===== src/rtl/sipo_feeder_if.sv =====
// Parallel operand word handshake between the word source and sipo_feeder.
interface sipo_feeder_if #(
   parameter int unsigned size = 16
) ();
   logic [size*8-1:0] in_data;
   logic              in_valid;
   logic              in_ready;

   modport master (output in_data, output in_valid, input in_ready);
   modport slave  (input in_data, input in_valid, output in_ready);
endinterface


===== src/rtl/sipo_feeder.sv =====
// Serialises parallel operand words LSB-first into LANES 1-bit SIPO chains,
// with a one-entry holding buffer so back-to-back words stream without bubbles.
module sipo_feeder #(
   parameter int unsigned size  = 16,
   parameter int unsigned width = 16,
   parameter int unsigned CNT_W = 16
) (
   input  logic                      clk,
   input  logic                      rst,
   sipo_feeder_if.slave              bus,
   output logic [size*8/width-1:0]   sr_en,
   output logic [size*8/width-1:0]   sr_data,
   output logic                      load_done,
   output logic                      busy,
   output logic [CNT_W-1:0]          word_cnt
);

   localparam int unsigned WORD_W = size * 8;
   localparam int unsigned LANES  = WORD_W / width;
   localparam int unsigned BIT_W  = (width > 1) ? $clog2(width) : 1;
   localparam logic [BIT_W-1:0] LAST_BIT = BIT_W'(width - 1);

   typedef enum logic {
      IDLE  = 1'b0,
      SHIFT = 1'b1
   } state_t;

   state_t                        state;
   logic [WORD_W-1:0]             hold_data;
   logic                          hold_full;
   logic [LANES-1:0][width-1:0]   work;
   logic [LANES-1:0][width-1:0]   work_shr;
   logic [BIT_W-1:0]              bit_cnt;
   logic                          xfer;

   assign bus.in_ready = !hold_full && !rst;
   assign xfer         = bus.in_valid && bus.in_ready;
   assign busy         = (state == SHIFT) || hold_full;

   // Every lane drops its LSB onto the chain each shift cycle.
   always_comb begin
      for (int k = 0; k < int'(LANES); k++) begin
         work_shr[k] = work[k] >> 1;
      end
   end

   // Chain drive is purely a function of registered state.
   always_comb begin
      sr_en   = '0;
      sr_data = '0;
      if (state == SHIFT) begin
         sr_en = '1;
         for (int k = 0; k < int'(LANES); k++) begin
            sr_data[k] = work[k][0];
         end
      end
   end

   always_ff @(posedge clk) begin
      if (rst) begin
         state     <= IDLE;
         hold_data <= '0;
         hold_full <= 1'b0;
         work      <= '0;
         bit_cnt   <= '0;
         load_done <= 1'b0;
         word_cnt  <= '0;
      end else begin
         load_done <= 1'b0;
         // A transfer only happens with the buffer empty, so it never races a reload.
         if (xfer) begin
            hold_data <= bus.in_data;
            hold_full <= 1'b1;
         end
         unique case (state)
            IDLE: begin
               if (hold_full) begin
                  work      <= hold_data;
                  hold_full <= 1'b0;
                  bit_cnt   <= '0;
                  state     <= SHIFT;
               end
            end
            SHIFT: begin
               if (bit_cnt == LAST_BIT) begin
                  load_done <= 1'b1;
                  word_cnt  <= word_cnt + CNT_W'(1);
                  bit_cnt   <= '0;
                  if (hold_full) begin
                     work      <= hold_data;
                     hold_full <= 1'b0;
                  end else begin
                     work  <= work_shr;
                     state <= IDLE;
                  end
               end else begin
                  work    <= work_shr;
                  bit_cnt <= bit_cnt + BIT_W'(1);
               end
            end
         endcase
      end
   end

endmodule


===== src/flat_wrapper.sv =====
// flat-port wrapper written by rule: the top's interface ports become plain ports
module sipo_feeder_flat 
#(
   parameter int unsigned size  = 16,
   parameter int unsigned width = 16,
   parameter int unsigned CNT_W = 16
)
  (clk, rst, sr_en, sr_data, load_done, busy, word_cnt, bus_in_data, bus_in_valid, bus_in_ready);
  sipo_feeder_if #(.size(size)) bus_i ();
  input  logic clk;
  input  logic rst;
  output logic [size*8/width-1:0] sr_en;
  output logic [size*8/width-1:0] sr_data;
  output logic load_done;
  output logic busy;
  output logic [CNT_W-1:0] word_cnt;
  input wire logic [$bits(bus_i.in_data)-1:0] bus_in_data;
  input wire logic [$bits(bus_i.in_valid)-1:0] bus_in_valid;
  output wire logic [$bits(bus_i.in_ready)-1:0] bus_in_ready;
  assign bus_i.in_data = bus_in_data;
  assign bus_i.in_valid = bus_in_valid;
  assign bus_in_ready = bus_i.in_ready;
  sipo_feeder #(.size(size), .width(width), .CNT_W(CNT_W)) u_core (.clk(clk), .rst(rst), .bus(bus_i), .sr_en(sr_en), .sr_data(sr_data), .load_done(load_done), .busy(busy), .word_cnt(word_cnt));
endmodule

===== config.mk =====
export PLATFORM = asap7
export DESIGN_NAME = sipo_feeder_flat
export DESIGN_NICKNAME = d
export VERILOG_FILES = /design/src/rtl/sipo_feeder_if.sv /design/src/rtl/sipo_feeder.sv /design/src/flat_wrapper.sv
export SDC_FILE = /design/constraint.sdc
export NUM_CORES = 1
export LEC_CHECK = 0
export BUFFER_PORTS_ARGS = -buffer_cell BUFx2_ASAP7_75t_R
export CAP_MARGIN = 20
export CORE_AREA = 1 1 23.2 23.4
export CORNER = WC
export DETAILED_ROUTE_END_ITERATION = 10
export DIE_AREA = 0 0 24.2 24.4
export PLACE_DENSITY = 0.69
export SKIP_LAST_GASP = 1
export SLEW_MARGIN = 20
export SYNTH_ARGS = -nofsm -noshare
export SYNTH_HDL_FRONTEND = slang
export SYNTH_SLANG_ARGS = --single-unit

===== constraint.sdc =====
# times in ps, capacitances in fF
create_clock -name clk -period 470 [get_ports clk]
set_input_delay 47 -clock clk [delete_from_list [all_inputs] [get_ports clk]]
set_output_delay 47 -clock clk [all_outputs]
set_load 2 [all_outputs]

Word-level counts from Yosys, hierarchy flattened
Index checks and enable logic that the tools add are counted.
{ "word_totals": {"in_bits": 131, "regBits": 279, "out_inout_bits": 35} }
{ "op_classes": {"bitwise": 1, "n_eq_ne": 2, "reduce_logical": 7, "n_mux": 17, "add_sub_neg": 2} }
{ "op_table": {"columns": ["operator", "n"], "rows": [
  ["128-bit 2-to-1 mux", 3],
  ["128-bit one-hot mux with 2 select lines", 1],
  ["16-bit by 1-bit adder with 16-bit output, second input constant", 1],
  ["8-bit 2-to-1 mux", 2],
  ["4-bit 2-to-1 mux", 2],
  ["4-bit one-hot mux with 2 select lines", 1],
  ["1-bit 2-to-1 mux", 6],
  ["4-bit by 1-bit adder with 4-bit output, second input constant", 1],
  ["4-bit == test, second input constant", 1],
  ["1-bit one-hot mux with 2 select lines", 2],
  ["1-bit logical AND", 2],
  ["1-bit logical NOT", 2],
  ["2-bit by 1-bit inequality test with 1-bit output, second input constant", 1],
  ["2-bit AND reduction", 1],
  ["2-bit OR reduction", 1],
  ["1-bit logical OR", 1],
  ["1-bit NOT", 1]
]} }

Longest topological paths before layout
Gate-level depths: netlist of the first run.
{ "logic_depth": {"depth_word": 7, "depth_mapped": 8, "ltp_nobuf": 4} }

Least setup slack after synthesis of the first run
No wires, ideal clock.
{ "synth_path": {"path_kind": "register -> register", "from": "reg u_core.bit_cnt[0]", "to": "reg u_core.work[78] in the netlist's numbering", "path_stages_with_launch": 8, "arrival_time_ps": 368.3, "path_slack_ps": 71.8, "setup_ps": 29.9, "required_ps": 440.1, "path_cell_list": "DFFHQNx1 BUFx3 OR5x1 BUFx6f BUFx6f OR2x2 OA211x2 AOI21x1"} }
{ "synth_via": {"elab_chain_len": 3} }
{ "synth_rtl": {"columns": ["item", "line_no", "text"], "rows": [
  ["from (decl)", "sipo_feeder.sv:33", "logic [BIT_W-1:0] bit_cnt;"],
  ["from (signal assigned)", "sipo_feeder.sv:98", "bit_cnt <= bit_cnt + BIT_W'(1);"],
  ["4-bit == test", "sipo_feeder.sv:85", "if (bit_cnt == LAST_BIT) begin"],
  ["128-bit 2-to-1 mux", "sipo_feeder.sv:85", null],
  ["128-bit one-hot mux with 2 select lines", "sipo_feeder.sv:75", "unique case (state)"],
  ["to (signal assigned)", "sipo_feeder.sv:78", "work <= hold_data;"],
  ["to (signal assigned)", "sipo_feeder.sv:90", "work <= hold_data;"],
  ["to (signal assigned)", "sipo_feeder.sv:93", "work <= work_shr;"],
  ["to (decl)", "sipo_feeder.sv:31", "logic [LANES-1:0][width-1:0] work;"]
]} }
Every way passes these cells.
A chain may end at the register's enable or synchronous reset.

Final worst setup path of the first run
{ "layout_path": {"from": "reg u_core.state", "to": "out sr_data[4]"} }
{ "layout_via": {"elab_chain_len": 1} }
{ "layout_rtl": {"columns": ["item", "line_no", "text"], "rows": [
  ["from (decl)", "sipo_feeder.sv:28", "state_t state;"],
  ["from (signal assigned)", "sipo_feeder.sv:61", "state <= IDLE;"],
  ["from (signal assigned)", "sipo_feeder.sv:81", "state <= SHIFT;"],
  ["from (signal assigned)", "sipo_feeder.sv:94", "state <= IDLE;"],
  ["8-bit 2-to-1 mux", "sipo_feeder.sv:51", "if (state == SHIFT) begin"],
  ["to (decl)", "flat_wrapper.sv:13", "output logic [size*8/width-1:0] sr_data;"]
]} }
Every way passes these cells.

==> results of run 1 <==
-- Yosys cell counts (all sizes together) --
| cell type | count | area (µm²) |
|---|---|---|
| OR4 | 5 | 0.510 |
| AND2 | 4 | 0.350 |
| OR2 | 162 | 14.2 |
| AND5 | 2 | 0.233 |
| AO21 | 10 | 0.875 |
| NAND2 | 7 | 0.612 |
| BUF | 152 | 11.6 |
| OAI22 | 1 | 0.146 |
| DFFHQN | 279 | 81.4 |
| OA222 | 81 | 14.2 |
| OR3 | 62 | 5.42 |
| AND3 | 9 | 0.787 |
| XNOR2 | 1 | 0.160 |
| OAI21 | 144 | 16.8 |
| NOR2 | 18 | 1.57 |
| AND4 | 1 | 0.102 |
| OA22 | 81 | 11.8 |
| OA211 | 42 | 4.90 |
| AOI21 | 123 | 14.3 |
| OA21 | 131 | 13.4 |
| INV | 23 | 1.01 |
| OR5 | 2 | 0.233 |
-- final cells by class --
cell class | count | share of cell area, %
clock buffers | 29 | 2.97
clock inverters | 2 | 0.206
inverters | 23 | 0.438
multi-input cells | 886 | 43.2
flip-flops and latches | 279 | 34.9
well taps | 164 | 2.05
repair buffers | 485 | 16.2
-- flip-flops by register name (all words and copies together) (netlist names) --
name	cells
u_core.hold_data	128
u_core.state	1
u_core.word_cnt	16
u_core.bit_cnt	4
u_core.load_done	1
u_core.work	128
u_core.hold_full	1
-- logic make-up after synthesis --
family,count (synthesis)
XOR/XNOR,1
AND/OR/NAND/NOR,272
AO/OA/AOI/OAI,613
flip-flops,279
buffers and inverters,175
-- routing by layer --
metal  vias to the layer above  global-route usage, %  part of all wire, %
M7                           -                      0                    0
M6                           0                      0                    0
M5                           0                   1.54                  3.0
M4                         129                   1.79                  6.6
M3                         624                   17.0                   50
M2                        7908                   19.4                   40
M1                        5635                      -                    -
-- power by group through the flow --
stage	Combinational [µW]	Sequential (µW)	Clock [µW]
3_5_place_dp	180	667	0
4_1_cts	211	650	441
5_1_grt	225	653	457
3_3_place_gp	179	667	0
2_1_floorplan	154	659	0
6_report	215	650	436
-- cell usage in the layout, fill, tap and decap left out, drive strengths merged, types with 4 or more instances in the layout --
master and n:
BUF 514, DFFHQN 279, OR2 162, OAI21 144
OA21 131, AOI21 123, OA22 81, OA222 81
OR3 62, OA211 42, INV 24, NOR2 18
AO21 10, AND3 9, NAND2 7, OR4 5
AND2 4
-- what timing repair did --
action | 4_1_cts | 5_1_grt
setup endpoints to repair | 17 | 16
endpoints found under the hold margin | 136 | 0
cloned | 0 | 1
hold buffers | 262 | 0
pin swaps | 0 | 1
gates resized for setup | 7 | 12
setup buffers | 4 | 2
-- worst max-delay path: stages, from the launching register on --
cell and delay, ps:
DFFHQNx3 143, BUFx12f 58, NOR2x1 33, BUFx2 39
-- path summary, 6_finish.rpt --
check,startpoint,to,slack (ps),cells past startpoint
hold / removal,rst,u_core.hold_full,9,4
hold reg to reg,u_core.work[127],u_core.work[127],75,1
setup / recovery,u_core.state,sr_data[4],1,3
setup reg to reg,u_core.hold_full,u_core.work[39],16,6
-- through the flow --
stage	cells	cell area, µm²
2_1_floorplan	1340	195
3_3_place_gp	1568	205
3_5_place_dp	1568	205
4_1_cts	1865	232
5_1_grt	1868	233
6_report	1868	233
==> results.md, run 1 <==
* Cells after synthesis at 1340
* Via density at 7.65
* Class of the most critical setup path: reg -> out
* Effective utilization at floorplan at 39.7%
* Total of warnings raised by yosys at 1
* Slew at the pin closest to its max-slew limit at 255 ps
* Arrival time reported for the critical path endpoint at 422 ps
* Relative max-transition margin at 20.4%
* Die width at 24.2 µm
* Final Power at 1300 µW
* Std cell rows at 82
* Clock transition time at the flip-flop clock pins of the worst setup and hold paths at 22 ps
* Min Clock Period, post-route at 469 ps
* Area taken by flip-flops and latches at 81.4 µm²
* Clock network fraction of design power at 33.5%
* Placeable core region at 490 µm²
* I/O Buffers at 165
* Crit start category: register
* Finish-stage setup viols at 0
* Max-cap violation count at 0
* GR Overflow Total at 0
* RSZ-0062 raised after global routing: yes
* Mean Syn Cell Area at 0.145 µm²
* Fraction of power spent switching nets at 25.3%
* Number of buffers between clock root and the deepest sink at 3
* Detailed placer's ending HPWL at 2560 µm
* Vias in the first global route at 13600
* ANT cells at 0
* Cell area after technology mapping at 195 µm²
* Flop and latch count out of synthesis at 279
* Height of the chip at 24.4 µm
* Detailed Routing Iterations Pass 1 at 4
* Largest driver fanout on the critical path at 63
* Final estimated routing congestion in global placement at 0.526
* Via count at 14300
* Worst vdd ir at 0.00241 V
* Min setup slack post-route at 1.35 ps
* Register share of total power at 50.0%
* Wire length of the first global-routing pass at 6550 µm
* Leakage power total at 3.04 µW
* Type of the worst min-delay path: in -> reg
* M2 wire length at 1650 µm
* Area fraction in compound gates after synthesis at 39.3%
* Ports at 166
* Worst hold slack across all endpoints at 8.65 ps
* Average detailed-routed wire length per instance at 2.19 µm
* Post-layout util at 47.5%
* Synthesized netlist net count at 1471
* Clock sink count at 279
* Setup total negative slack at 0 ps
* Total CTS buffers at 18
* Routed length on M4 at 270 µm
* Maximum number of pins on one net before global-route repair at 67
* Int Pwr at 968 µW
* Basic-gate share of the synthesized area counting and, or, nand and nor cells at 12.3%
* Fill cell count at 2220
* Setup slack at placement at 38.7 ps
* Share of final-layout standard cells stronger than drive strength 1 at 59.9%
* Number of remaining DRC errors at 0
* Insertion delay of the later-clocked pin in the worst-skew pair at 124 ps
* Count of cell types in the netlist at 24
* Post-synthesis sequential area ratio at 41.8%
* Post-synthesis share of cell area spent on xor and xnor gates at 0.0824%
* Area delta synth->final at 19.8%
* Post-route antenna net violation count at 0
* Dominant combinational cell family by area after synthesis: compound AO/OA/AOI/OAI gates
* Slew Viols, Final at 0
* CTS tree: done
* Net switching power of the design at 329 µW
* Result of the run: completed
* Critical Path Sink Type: output pin
* Multi-input gate area at 101 µm²
* Fmax at 2.13 GHz
* Proportion of power drawn by combinational gates at 16.5%
* Share of the clock period used by the worst path at 99.7%
* Total Die Area at 590 µm²
* Clk_skew at 11.1 ps
* Detailed Route WL at 4100 µm
* CTS Root Buffer Type: BUFx8
* Count of endpoints failing hold in the final timing report at 0
* Total Nets Final at 1824
* Power Density at 5580 nW/µm²
* Routed wire length on M3 at 2050 µm
* Number of H-tree levels at 1
* Required time of the critical path at 423 ps
* Number of design-rule violations left by the first detailed-router iteration at 344
* Overall Global Routing Usage at 8.21%
* Post-synthesis adder-cell area fraction at 0%
(Power assumes the default switching activity.)
==> run 2: changes to the inputs <==
Settings changed: ABC_AREA from default to 1, CORE_AREA 1 1 23.2 23.4 to 1 1 23.1 23.3, DIE_AREA 0 0 24.2 24.4 to 0 0 24.1 24.3, PLACE_DENSITY 0.69 to 0.68.
==> results.md, run 2 <==
* Relative max-transition margin at 21.8%
* Overall Global Routing Usage at 7.98%
* Ports at 166
* Register share of total power at 47.6%
* Maximum number of pins on one net before global-route repair at 83
* Share of the clock period used by the worst path at 95.5%
* Fraction of registers with async set/reset at 0%
* Worst-case register-to-register setup slack at 38 ps
* Leakage power total at 2.72 µW
* Most frequent cell after synthesis: DFFHQNx1
* Share of final-layout standard cells stronger than drive strength 1 at 40.5%
* Setup slack at placement at 38.6 ps
* Flop and latch count out of synthesis at 279
* Largest cells by area after synthesis: DFFHQNx1 42%, AO21x1 11%, OA211x2 7.9%
* Total Nets Final at 1929
* Wire length of the first global-routing pass at 6320 µm
* Number of H-tree levels at 1
* Cell taking the most area after synthesis: DFFHQNx1
* Cell Chain, Critical Path: AND2x4 -> INVx8 -> BUFx2
* Post-layout util at 47.0%
* Max-cap violation count at 0
* I/O Buffers at 165
* Std cell rows at 82
* Routed length on M4 at 236 µm
* Share of the synthesized area in the top cell type at 42.3%
* Clock transition time at the flip-flop clock pins of the worst setup and hold paths at 25 ps
* Slew at the pin closest to its max-slew limit at 250 ps
* Fill cell count at 2312
* Count of cell types in the netlist at 25
* Detailed Routing Iterations Pass 1 at 5
* Commonest register cell after synthesis: DFFHQNx1
* ANT cells at 0
* Final Power at 1380 µW
* Power Density at 6000 nW/µm²
* Min setup slack post-route at 21.3 ps
* Number of buffers between clock root and the deepest sink at 3
* GR Overflow Total at 0
* Most common library cell in the layout ignoring fill and taps: BUFx2
* Effective utilization at floorplan at 39.5%
* Proportion of power drawn by combinational gates at 20.9%
* Slowest stage cell, crit path: DFFHQNx2
* Worst hold slack across all endpoints at 5.94 ps
* Largest registers: u_core.hold_data (128), u_core.work (128), u_core.word_cnt (16)
* Area taken by flip-flops and latches at 81.4 µm²
* Mean Syn Cell Area at 0.133 µm²
* Average detailed-routed wire length per instance at 1.97 µm
* Final estimated routing congestion in global placement at 0.534
* Critical Path Sink Type: output pin
* Largest driver fanout on the critical path at 28
* Min Clock Period, post-route at 449 ps
* Reg2reg end: u_core.work[86]
* Cells after synthesis at 1446
* Setup total negative slack at 0 ps
* Hold-critical path depth at 4
* Height of the chip at 24.3 µm
* RSZ-0062 raised after global routing: no
* Multi-input gate area at 91.1 µm²
* Count of endpoints failing hold in the final timing report at 0
* Fmax at 2.23 GHz
* Most used standard cells in the synthesized netlist: 279 x DFFHQNx1, 251 x AO21x1, 168 x INVx1, 130 x OA211x2, 128 x OAI21x1
* Via count at 13700
* Clock sink count at 279
* Commonest non-fill, non-tap cells in the layout: 440 x BUFx2, 278 x DFFHQNx1, 251 x AO21x1, 164 x INVx1, 130 x OA211x2
* Reg-to-reg critical path startpoint: u_core.bit_cnt[2]
* Clock network fraction of design power at 31.4%
* Number of design-rule violations left by the first detailed-router iteration at 319
* Total of warnings raised by yosys at 1
* Vias in the first global route at 13300
* Net switching power of the design at 385 µW
* Type of the worst min-delay path: in -> reg
* Placeable core region at 488 µm²
* M2 wire length at 1610 µm
* Post-synthesis sequential area ratio at 42.3%
* CTS tree: done
* Routed wire length on M3 at 1920 µm
* Total CTS buffers at 18
* Detailed placer's ending HPWL at 2480 µm
* Slew Viols, Final at 0
* Cell area after technology mapping at 192 µm²
* Fraction of power spent switching nets at 28.0%
* Via density at 6.96
* Detailed Route WL at 3890 µm
* Int Pwr at 989 µW
* Crit path capture: busy
* Post-route antenna net violation count at 0
* Result of the run: completed
* Total Die Area at 586 µm²
* Synthesized netlist net count at 1577
* Length in cells of the worst reg-to-reg path at 8
* Arrival time reported for the critical path endpoint at 402 ps
* CTS Root Buffer Type: BUFx8
* Clk_skew at 12.4 ps
* Insertion delay of the later-clocked pin in the worst-skew pair at 126 ps
* Worst vdd ir at 0.00472 V
* Launch point of the critical path: u_core.state
* Finish-stage setup viols at 0
* Class of the most critical setup path: reg -> out
* Number of remaining DRC errors at 0
* Crit-path max cell delay at 115 ps
* Area delta synth->final at 19.1%
* Crit start category: register
* Required time of the critical path at 423 ps
* Die width at 24.1 µm
-- run 2: cell count changes in the layout (fill, tap and decap cells not counted), sizes merged, moves of 81 or more --
cell | previous run | this run
OA211 | 42 | 130
OR2 | 162 | 0
NAND2 | 7 | 143
OA21 | 131 | 7
AO21 | 10 | 251
OA22 | 81 | 0
INV | 24 | 171
OA222 | 81 | 0
-- run 2: worst min path at each step --
stage	slack [ps]	start	to
6_report	6	bus_in_data[120]	u_core.hold_data[120]
3_5_place_dp	85	bus_in_data[107]	u_core.hold_data[107]
4_1_cts	0.07	bus_in_data[24]	u_core.hold_data[24]
2_1_floorplan	60	bus_in_data[0]	u_core.hold_data[0]
5_1_grt	0.02	bus_in_data[94]	u_core.hold_data[94]
3_3_place_gp	85	bus_in_data[82]	u_core.hold_data[82]
-- run 2: cell type report --
cell class | instances | share of cell area, %
clock buffers | 29 | 3.00
flip-flops and latches | 279 | 35.5
clock inverters | 2 | 0.210
repair buffers | 477 | 16.1
inverters | 170 | 3.36
multi-input cells | 852 | 39.7
well taps | 164 | 2.09
-- run 2: logic make-up (layout without fill, tap and decap cells) --
| logic type | after synthesis | count (layout) | share of synthesized area [%] |
|---|---|---|---|
| buf+inv | 315 | 678 | 10.4 |
| flops | 279 | 279 | 42.3 |
| compound gates | 654 | 654 | 35.9 |
| simple gates | 198 | 198 | 11.4 |
-- run 2: critical path, delay by kind of cell, from the launching register on --
| family | cells | cell delay [ps] |
|---|---|---|
| buffers and inverters | 2 | 92 |
| and+or+nand+nor | 1 | 57 |
| DFF | 1 | 115 |
-- run 2: stage by stage --
step	instance area, µm²	cells
2_1_floorplan	192	1446
3_3_place_gp	202	1674
3_5_place_dp	202	1674
4_1_cts	228	1964
5_1_grt	229	1973
6_report	229	1973
-- run 2: routing by layer --
metal  vias up  part of all wire, %  track usage [%]
M1        5550                    -                -
M2        7517                   41             18.8
M3         556                   49             16.6
M4         114                  6.1             1.58
M5           0                  3.2             1.65
M6           0                    0                0
M7           -                    0                0
-- run 2: what timing repair did --
| item | CTS | global route |
|---|---|---|
| endpoints found under the setup margin | 1 | 6 |
| gates resized for setup | 4 | 3 |
| endpoints found under the hold margin | 134 | 4 |
| setup buffers | 1 | 3 |
| hold buffers | 258 | 4 |
-- run 2: power groups by stage --
stage | registers [µW] | logic, µW | clock network [µW]
finish | 655 | 288 | 433
global route | 658 | 304 | 455
CTS | 656 | 286 | 438
detailed placement | 673 | 257 | 0
global placement | 673 | 254 | 0
floorplan | 670 | 225 | 0
==> run 3: changes to the inputs <==
Settings changed: CORE_AREA 1 1 23.1 23.3 to 1 1 24.6 24.8, DIE_AREA 0 0 24.1 24.3 to 0 0 25.6 25.8, PLACE_DENSITY 0.68 to 0.63.
==> results.md, run 3 (synthesis results as in run 2) <==
* Final estimated routing congestion in global placement at 0.543
* Share of final-layout standard cells stronger than drive strength 1 at 40.7%
* Reg2reg end: u_core.work[97]
* Power Density at 6000 nW/µm²
* Arrival time reported for the critical path endpoint at 408 ps
* Number of buffers between clock root and the deepest sink at 3
* Die width at 25.6 µm
* GR Overflow Total at 0
* Number of remaining DRC errors at 0
* Overall Global Routing Usage at 7.18%
* CTS Root Buffer Type: BUFx8
* Total Die Area at 660 µm²
* Effective utilization at floorplan at 34.8%
* Post-layout util at 41.5%
* Relative max-transition margin at 27.2%
* Ports at 166
* Detailed placer's ending HPWL at 2590 µm
* Detailed Routing Iterations Pass 1 at 4
* Worst hold path endpoint: u_core.hold_data[116]
* Max-cap violation count at 0
* Maximum number of pins on one net before global-route repair at 72
* Worst vdd ir at 0.00206 V
* Detailed Route WL at 4030 µm
* Share of the clock period used by the worst path at 96.7%
* Number of H-tree levels at 1
* Finish-stage setup viols at 0
* Clock network fraction of design power at 31.7%
* Fraction of power spent switching nets at 28.0%
* Total Nets Final at 1937
* Via count at 13700
* Critical Path Sink Type: output pin
* Reg-to-reg critical path startpoint: u_core.bit_cnt[2]
* Placeable core region at 553 µm²
* Length in cells of the worst reg-to-reg path at 8
* Worst-case register-to-register setup slack at 33 ps
* Result of the run: completed
* Number of design-rule violations left by the first detailed-router iteration at 362
* Net switching power of the design at 386 µW
* Largest driver fanout on the critical path at 46
* Post-route antenna net violation count at 0
* Hold path start: bus_in_data[116]
* Slew at the pin closest to its max-slew limit at 233 ps
* CTS tree: done
* Clock sink count at 279
* Slew Viols, Final at 0
* Setup total negative slack at 0 ps
* Via density at 6.89
* Crit start category: register
* Clk_skew at 12.7 ps
* Fmax at 2.20 GHz
* I/O Buffers at 165
* Commonest non-fill, non-tap cells in the layout: 450 x BUFx2, 279 x DFFHQNx1, 251 x AO21x1, 164 x INVx1, 130 x OA211x2
* Area delta synth->final at 19.3%
* Required time of the critical path at 423 ps
* Int Pwr at 989 µW
* Class of the most critical setup path: reg -> out
* ANT cells at 0
* Type of the worst min-delay path: in -> reg
* Leakage power total at 2.71 µW
* Most common library cell in the layout ignoring fill and taps: BUFx2
* Height of the chip at 25.8 µm
* Count of endpoints failing hold in the final timing report at 0
* Clock transition time at the flip-flop clock pins of the worst setup and hold paths at 23 ps
* Std cell rows at 87
* Largest registers: u_core.hold_data (128), u_core.work (128), u_core.word_cnt (16)
* Total CTS buffers at 18
* Vias in the first global route at 12900
* Proportion of power drawn by combinational gates at 20.8%
* Register share of total power at 47.6%
* Hold-critical path depth at 4
* Average detailed-routed wire length per instance at 2.02 µm
* Insertion delay of the later-clocked pin in the worst-skew pair at 125 ps
* Wire length of the first global-routing pass at 6340 µm
* Min Clock Period, post-route at 455 ps
run 3: cell count changes in the layout (fill, tap and decap cells not counted), moves of 2 or more:
cell	delta
BUFx2	+10
BUFx6f	-7
BUFx5	+4
BUFx10	+2
BUFx12f	-2
BUFx3	+2
BUFx4f	-2
run 3: how the worst max path moves through the flow:
stage | startpoint | to | slack, ps
global route | u_core.hold_full | bus_in_ready | -0.1
floorplan | u_core.bit_cnt[2] | u_core.work[14] | 85
global placement | u_core.bit_cnt[2] | u_core.work[97] | 50
CTS | u_core.hold_full | busy | 4
finish | u_core.hold_full | bus_in_ready | 15
detailed placement | u_core.bit_cnt[2] | u_core.work[118] | 38
run 3: final cells by class:
class | count | area [µm²]
Tap cell | 174 | 5.07
Clock buffer | 29 | 6.91
Sequential cell | 279 | 81.4
Fill cell | 2631 | 324
Multi-Input combinational cell | 852 | 91.1
Timing Repair inverter | 1 | 0.0583
Inverter | 170 | 7.67
Timing Repair Buffer | 484 | 36.9
Clock inverter | 2 | 0.481
run 3: worst max-delay path, cell delays in order (launching register included):
cell      delay [ps]
DFFHQNx1          99
INVx4             37
BUFx10            51
NOR2x1            30
BUFx2             47
run 3: stage by stage:
step	hold slack [ps]	total power [µW]	cell area, µm²	setup slack, ps	std cells
3_3_place_gp	85.3	927	202	50.3	1687
4_1_cts	0.128	1390	229	3.54	1978
2_1_floorplan	59.7	895	192	85.1	1446
6_report	4.81	1380	230	15.4	1991
3_5_place_dp	85.5	930	202	37.9	1687
5_1_grt	0.161	1420	230	-0.109	1991
run 3: per-layer routing:
layer  global-route usage, %  vias to the layer above  wire [µm]  share of wire (%)
M7                         0                        -          0                  0
M6                         0                        0          0                  0
M5                      1.51                        0        128                3.2
M4                      1.63                      114        273                6.8
M3                      14.2                      560       1910                 48
M2                      17.7                     7481       1710                 42
M1                         -                     5566          -                  -
run 3: power groups by stage:
stage | combinational [µW] | sequential [µW] | clock, µW
floorplan | 225 | 670 | 0
global placement | 254 | 673 | 0
detailed placement | 257 | 673 | 0
CTS | 286 | 656 | 443
global route | 302 | 658 | 460
finish | 286 | 655 | 436
run 3: timing repair:
item / CTS / global route
hold buffers: 258 / 11
cloned: 0 / 1
gates resized for setup: 1 / 2
endpoints found under the hold margin: 138 / 11
endpoints found under the setup margin: 1 / 2
setup buffers: 2 / 1
